### src/rtl/aidc_lite_comp_obuf.sv
// Ping-pong output buffer behind the AIDC-Lite compressor: captures 8-word lines, streams them as 8-beat packets.
// Optional saturating line statistics are enabled with `define AIDC_LITE_COMP_OBUF_STAT_EN.
module aidc_lite_comp_obuf #(
   parameter int STAT_W = 16
) (
   input  logic              clk,
   input  logic              rst_n,
   input  logic              sr_valid_i,
   input  logic [2:0]        sr_addr_i,
   input  logic [63:0]       sr_data_i,
   input  logic              sr_done_i,
   input  logic              sr_fail_i,
   output logic              m_valid_o,
   input  logic              m_ready_i,
   output logic              m_sop_o,
   output logic              m_eop_o,
   output logic [63:0]       m_data_o,
   output logic              line_fail_o,
   output logic              ovf_o,
   output logic              busy_o,
   output logic [STAT_W-1:0] stat_ok_o,
   output logic [STAT_W-1:0] stat_fail_o
);

   typedef enum logic {
      RD_IDLE = 1'b0,
      RD_SEND = 1'b1
   } rd_state_e;

   // Line-capture state
   logic       done_q;
   logic       cap_q, cap_d;
   logic       drop_q, drop_d;
   logic       wr_sel_q, wr_sel_d;
   logic [1:0] full_q, full_d;
   logic       ovf_q, ovf_d;
   logic       line_fail_q, line_fail_d;

   // Read-side state
   rd_state_e  rd_state_q, rd_state_d;
   logic       rd_sel_q, rd_sel_d;
   logic [2:0] cnt_q, cnt_d;

   logic [63:0] bank_q [2][8];

   logic line_start;
   logic line_end;
   logic wr_en;
   logic commit_ok;
   logic commit_fail;
   logic commit_drop;
   logic send;
   logic beat_hs;
   logic last_hs;

   assign line_start  = done_q & ~sr_done_i;
   assign line_end    = ~done_q & sr_done_i & cap_q;
   assign wr_en       = sr_valid_i & cap_q & ~drop_q;
   assign commit_ok   = line_end & ~drop_q & ~sr_fail_i;
   assign commit_fail = line_end & ~drop_q & sr_fail_i;
   assign commit_drop = line_end & drop_q;

   assign send    = (rd_state_q == RD_SEND);
   assign beat_hs = send & m_ready_i;
   assign last_hs = beat_hs & (cnt_q == 3'd7);

   // NOTE: every always_comb variable gets a default first so no path leaves it unassigned (no latch).
   always_comb begin
      cap_d       = cap_q;
      drop_d      = drop_q;
      wr_sel_d    = wr_sel_q;
      full_d      = full_q;
      ovf_d       = ovf_q;
      line_fail_d = 1'b0;

      // full_q is the pre-edge value, so a bank being freed this cycle still forces a drop.
      if (line_start) begin
         cap_d = 1'b1;
         if (full_q[wr_sel_q]) begin
            drop_d = 1'b1;
         end
      end

      if (line_end) begin
         cap_d = 1'b0;
      end

      if (commit_drop) begin
         ovf_d  = 1'b1;
         drop_d = 1'b0;
      end

      if (commit_fail) begin
         line_fail_d = 1'b1;
      end

      if (last_hs) begin
         full_d[rd_sel_q] = 1'b0;
      end

      // Commit targets the write bank, never the bank being drained, so both updates coexist.
      if (commit_ok) begin
         full_d[wr_sel_q] = 1'b1;
         wr_sel_d         = ~wr_sel_q;
      end
   end

   always_comb begin
      rd_state_d = rd_state_q;
      rd_sel_d   = rd_sel_q;
      cnt_d      = cnt_q;

      unique case (rd_state_q)
         RD_IDLE: begin
            if (full_q[rd_sel_q]) begin
               rd_state_d = RD_SEND;
               cnt_d      = 3'd0;
            end
         end
         RD_SEND: begin
            if (beat_hs) begin
               cnt_d = cnt_q + 3'd1;
               if (cnt_q == 3'd7) begin
                  rd_sel_d   = ~rd_sel_q;
                  rd_state_d = full_q[~rd_sel_q] ? RD_SEND : RD_IDLE;
               end
            end
         end
         default: rd_state_d = RD_IDLE;
      endcase
   end

   // NOTE: sequential state uses non-blocking assignments so every register samples pre-edge values.
   always_ff @(posedge clk or negedge rst_n) begin
      if (!rst_n) begin
         done_q      <= 1'b1;
         cap_q       <= 1'b0;
         drop_q      <= 1'b0;
         wr_sel_q    <= 1'b0;
         full_q      <= 2'b00;
         ovf_q       <= 1'b0;
         line_fail_q <= 1'b0;
         rd_state_q  <= RD_IDLE;
         rd_sel_q    <= 1'b0;
         cnt_q       <= 3'd0;
      end else begin
         done_q      <= sr_done_i;
         cap_q       <= cap_d;
         drop_q      <= drop_d;
         wr_sel_q    <= wr_sel_d;
         full_q      <= full_d;
         ovf_q       <= ovf_d;
         line_fail_q <= line_fail_d;
         rd_state_q  <= rd_state_d;
         rd_sel_q    <= rd_sel_d;
         cnt_q       <= cnt_d;
      end
   end

   // NOTE: bank storage has no reset; full flags guard every read, so stale contents are never emitted.
   always_ff @(posedge clk) begin
      if (wr_en) begin
         bank_q[wr_sel_q][sr_addr_i] <= sr_data_i;
      end
   end

   // Outputs are decoded from registered state only, so m_ready_i never reaches m_valid_o.
   assign m_valid_o   = send;
   assign m_sop_o     = send & (cnt_q == 3'd0);
   assign m_eop_o     = send & (cnt_q == 3'd7);
   assign m_data_o    = send ? bank_q[rd_sel_q][cnt_q] : 64'd0;
   assign line_fail_o = line_fail_q;
   assign ovf_o       = ovf_q;
   assign busy_o      = (|full_q) | cap_q;

`ifdef AIDC_LITE_COMP_OBUF_STAT_EN
   localparam logic [STAT_W-1:0] STAT_MAX = {STAT_W{1'b1}};

   logic [STAT_W-1:0] stat_ok_q, stat_ok_d;
   logic [STAT_W-1:0] stat_fail_q, stat_fail_d;

   always_comb begin
      stat_ok_d   = stat_ok_q;
      stat_fail_d = stat_fail_q;
      if (commit_ok && (stat_ok_q != STAT_MAX)) begin
         stat_ok_d = stat_ok_q + 1'b1;
      end
      if ((commit_fail || commit_drop) && (stat_fail_q != STAT_MAX)) begin
         stat_fail_d = stat_fail_q + 1'b1;
      end
   end

   always_ff @(posedge clk or negedge rst_n) begin
      if (!rst_n) begin
         stat_ok_q   <= '0;
         stat_fail_q <= '0;
      end else begin
         stat_ok_q   <= stat_ok_d;
         stat_fail_q <= stat_fail_d;
      end
   end

   assign stat_ok_o   = stat_ok_q;
   assign stat_fail_o = stat_fail_q;
`else
   assign stat_ok_o   = '0;
   assign stat_fail_o = '0;
`endif

endmodule

### config.mk
export PLATFORM = ihp-sg13g2
export DESIGN_NAME = aidc_lite_comp_obuf
export DESIGN_NICKNAME = d
export VERILOG_FILES = /design/src/rtl/aidc_lite_comp_obuf.sv
export SDC_FILE = /design/constraint.sdc
export NUM_CORES = 1
export LEC_CHECK = 0
export BUFFER_PORTS_ARGS = -buffer_cell sg13g2_buf_4
export CAP_MARGIN = 20
export CORE_MARGIN = 18
export CORE_UTILIZATION = 44
export CTS_BUF_LIST = sg13g2_buf_8
export CTS_CLUSTER_SIZE = 5
export DETAILED_ROUTE_END_ITERATION = 10
export PLACE_DENSITY_LB_ADDON = 0.15
export SETUP_SLACK_MARGIN = 0.5
export SYNTH_ARGS = -nofsm -noshare
export SYNTH_HDL_FRONTEND = slang
export SYNTH_SLANG_ARGS = --single-unit
### constraint.sdc
create_clock -name clk -period 3.22 [get_ports clk]
set_clock_uncertainty 0.15 [all_clocks]
set_input_delay 0.161 -clock clk [delete_from_list [all_inputs] [get_ports clk]]
set_output_delay 0.161 -clock clk [all_outputs]
set_load 0.05 [all_outputs]
==> impl_metrics.ini <==
[synth]
ys_types = 33
netlist_instances = 3445
syn_area_sq_um = 88700
synth.largest_area_cell = dfrbpq_1
synth_flop_cell = dfrbpq_1
synth_most_common_cell = dfrbpq_1
synth_seq_area_share_pct = 57.3
synth.top_cells.by_count = dfrbpq_1, mux2_1, nand2b_1
synthTopCellsByArea = dfrbpq_1, mux2_1, mux4_1
avgSynthCellArea_sq_um = 25.8
ys.warnings.count = 1
synth_top_area_share_pct = 57.3
ys_ff_latch = 1037

[drt]
remaining_drc_errors = 0
wire_per_inst_microns = 31.5
wl_metal2_microns = 84100
route.final.wire_length_microns = 160000
vias = 28900
ant_nets = 0
dr.pass1.iters = 4
wl_metal4_microns = 1370
drt_first_iter_violations = 1005
wl_metal3_microns = 74600
viasPerCell = 5.68

[floorplan]
core_area_sq_um = 200000
die_h_microns = 485
taps = 0
die_area_sq_um = 235000
io_pins = 175
dieWidth_microns = 485
initial_core_util_pct = 44.4
rows = 118

[worst_setup_path]
rr_worst_depth = 6
path_class = flip-flop to output pin
r2r_start = cap_q$_DFFE_PN0P_
required_ns = 2.91
r2r_end = bank_q[1][365]$_DFFE_PP_
crit_path_start = cnt_q[0]$_DFFE_PN0P_
cp_max_fo = 8
reg2reg_slack_ns = 1.11
crit_arrival_ns = 2.17
end_kind = output pin
start_kind = flip-flop

[clock_tree]
cts_buffers = 257
cts_sinks = 1037
clk_latency_ns = 0.47
htreeDepth = 5
cts_tree = built
clockRootBuffer = buf_8
cts_buffer_depth = 4
clkSlewWorstSetupHoldPaths_ns = 0.03

[placed_design]
placed_cell_area_sq_um = 97500
gp_congestion = 0.460
place_ws_ns = 0.958
io_buffers = 142
hpwl_microns = 118000

[min_path]
hold_depth = 4
hold_end = line_fail_o$_DFF_PN0_
hold_class = input pin to flip-flop
min-delay-start = sr_done_i

[sta]
fin_crit_ns = 2.48
drv_slew = 0
setup_viol = 0
hold_slack_ns = 0.104
period_share_pct = 77.2
fin_ws_ns = 0.736
fmax_mhz = 403
hold_viol = 0
rsz0062_at_grt = false
drv_fanout = 1
worst_slew_pin_slew_ns = 0.472
setup_tns_ns = 0
slew_headroom_pct = 81.2

[grt]
grt_start_max_net_pins = 17
overflow = 0
antenna_found_initial = 3
grt_usage_pct = 8.70
grt_pass1_vias = 32100
grt_pass1_wl_microns = 241000

[power]
power_density_nw_per_um2 = 385
total_leakage_power_nw = 6600
p_total_mw = 40.5
peakVddDrop_uv = 9620

[final_layout]
layout-drive-gt1-share_pct = 10.7
antenna_cells = 0
nets = 5146
final_cell_area_sq_um = 105000
areaGrowthSynthToFinish_pct = 18.6

[run_status]
violations = max-fanout violations
status = complete, but fails checks

[job]
cap_violations = 0
-- critical path: stages (launching register included) --
cell	delay (ns)
dfrbpq_2	0.26
buf_1	0.17
buf_2	0.16
buf_1	0.25
mux4_1	0.22
nand2b_1	0.09
nand4_1	0.20
o21ai_1	0.16
buf_4	0.19
-- worst max path at each step --
stage | to | slack [ns] | depth (start not counted)
floorplan | m_sop_o | 1.65 | 5
global route | m_data_o[58] | 0.49 | 9
global placement | m_data_o[11] | 0.98 | 7
detailed placement | m_data_o[11] | 0.96 | 7
finish | m_data_o[8] | 0.74 | 8
CTS | m_data_o[49] | 0.50 | 9
-- final cells by class --
type / instances / area [sq um]
inverter: 11 / 65.3
fill: 10400 / 94700
tie: 1056 / 7660
clock buffer: 274 / 6460
timing repair buffer: 728 / 7320
multi-input combinational: 1982 / 32900
sequential: 1037 / 50800
-- per-layer routing --
layer	share of wire (%)	vias to the layer above	global-route usage [%]
Metal5	0.0087	-	0
Metal4	0.85	2	0
Metal3	47	169	15.0
Metal2	53	13200	20.3
Metal1	-	15600	-
-- power by group --
group	switching, mW	internal [mW]
combinational	4.20	5.07
sequential	0.761	20.5
clock	3.75	6.23
-- placed cells by master (no fill, tap or decap), types with 2 or more instances in the layout --
master            n
dfrbpq_1       1036
nand4_1          66
tiehi          1024
a21oi_1          67
mux4_1          192
a221oi_1          2
nor2b_1          63
and2_1            2
nor2_2            3
a21o_1            4
o21ai_1          70
buf_8           277
nor4_2            2
nor2_1            3
buf_2            85
tielo            32
buf_1           406
buf_4           162
xnor2_1           2
nor3_1            2
xor2_1            2
nor3_2           12
nand2_1         131
dlygate4sd3_1    72
nand2b_1        196
nand3_1         129
inv_1            10
mux2_1         1026
-- sequential cells by signal (all words and copies together), names as in the netlist --
register	cells
cnt_q	3
m_valid_o	1
cap_q	1
rd_sel_q	1
ovf_o	1
wr_sel_q	1
line_fail_o	1
bank_q	1024
done_q	1
full_q	2
drop_q	1
-- through the flow --
| step | instances | util (%) |
|---|---|---|
| floorplan | 4499 | - |
| global placement | 4742 | 48.8 |
| detailed placement | 4742 | 48.8 |
| CTS | 5088 | 52.6 |
| global route | 5088 | 52.6 |
| finish | 5088 | 52.6 |
-- kinds of logic (layout without fill, tap and decap cells) --
logic type,count (synthesis),in the layout,share of synthesized area (%)
AOI/OAI and AO/OA,144,144,1.50
xor gates and xnor gates,4,4,0.0654
buffers and inverters,424,1013,5.62
DFF,1037,1037,57.3
muxes,1218,1218,29.2
other,2,1056,0.0164
and+or+nand+nor,616,616,6.31
-- timing repair --
| action | in CTS | in global routing |
|---|---|---|
| endpoints found under the setup margin | 23 | 46 |
| hold buffers | 72 | 0 |
| setup buffers | 0 | 0 |
| cloned | 0 | 0 |
| endpoints found under the hold margin | 676 | 0 |
| gates resized for setup | 13 | 23 |
No activity file was read; power rests on OpenSTA's default activity.
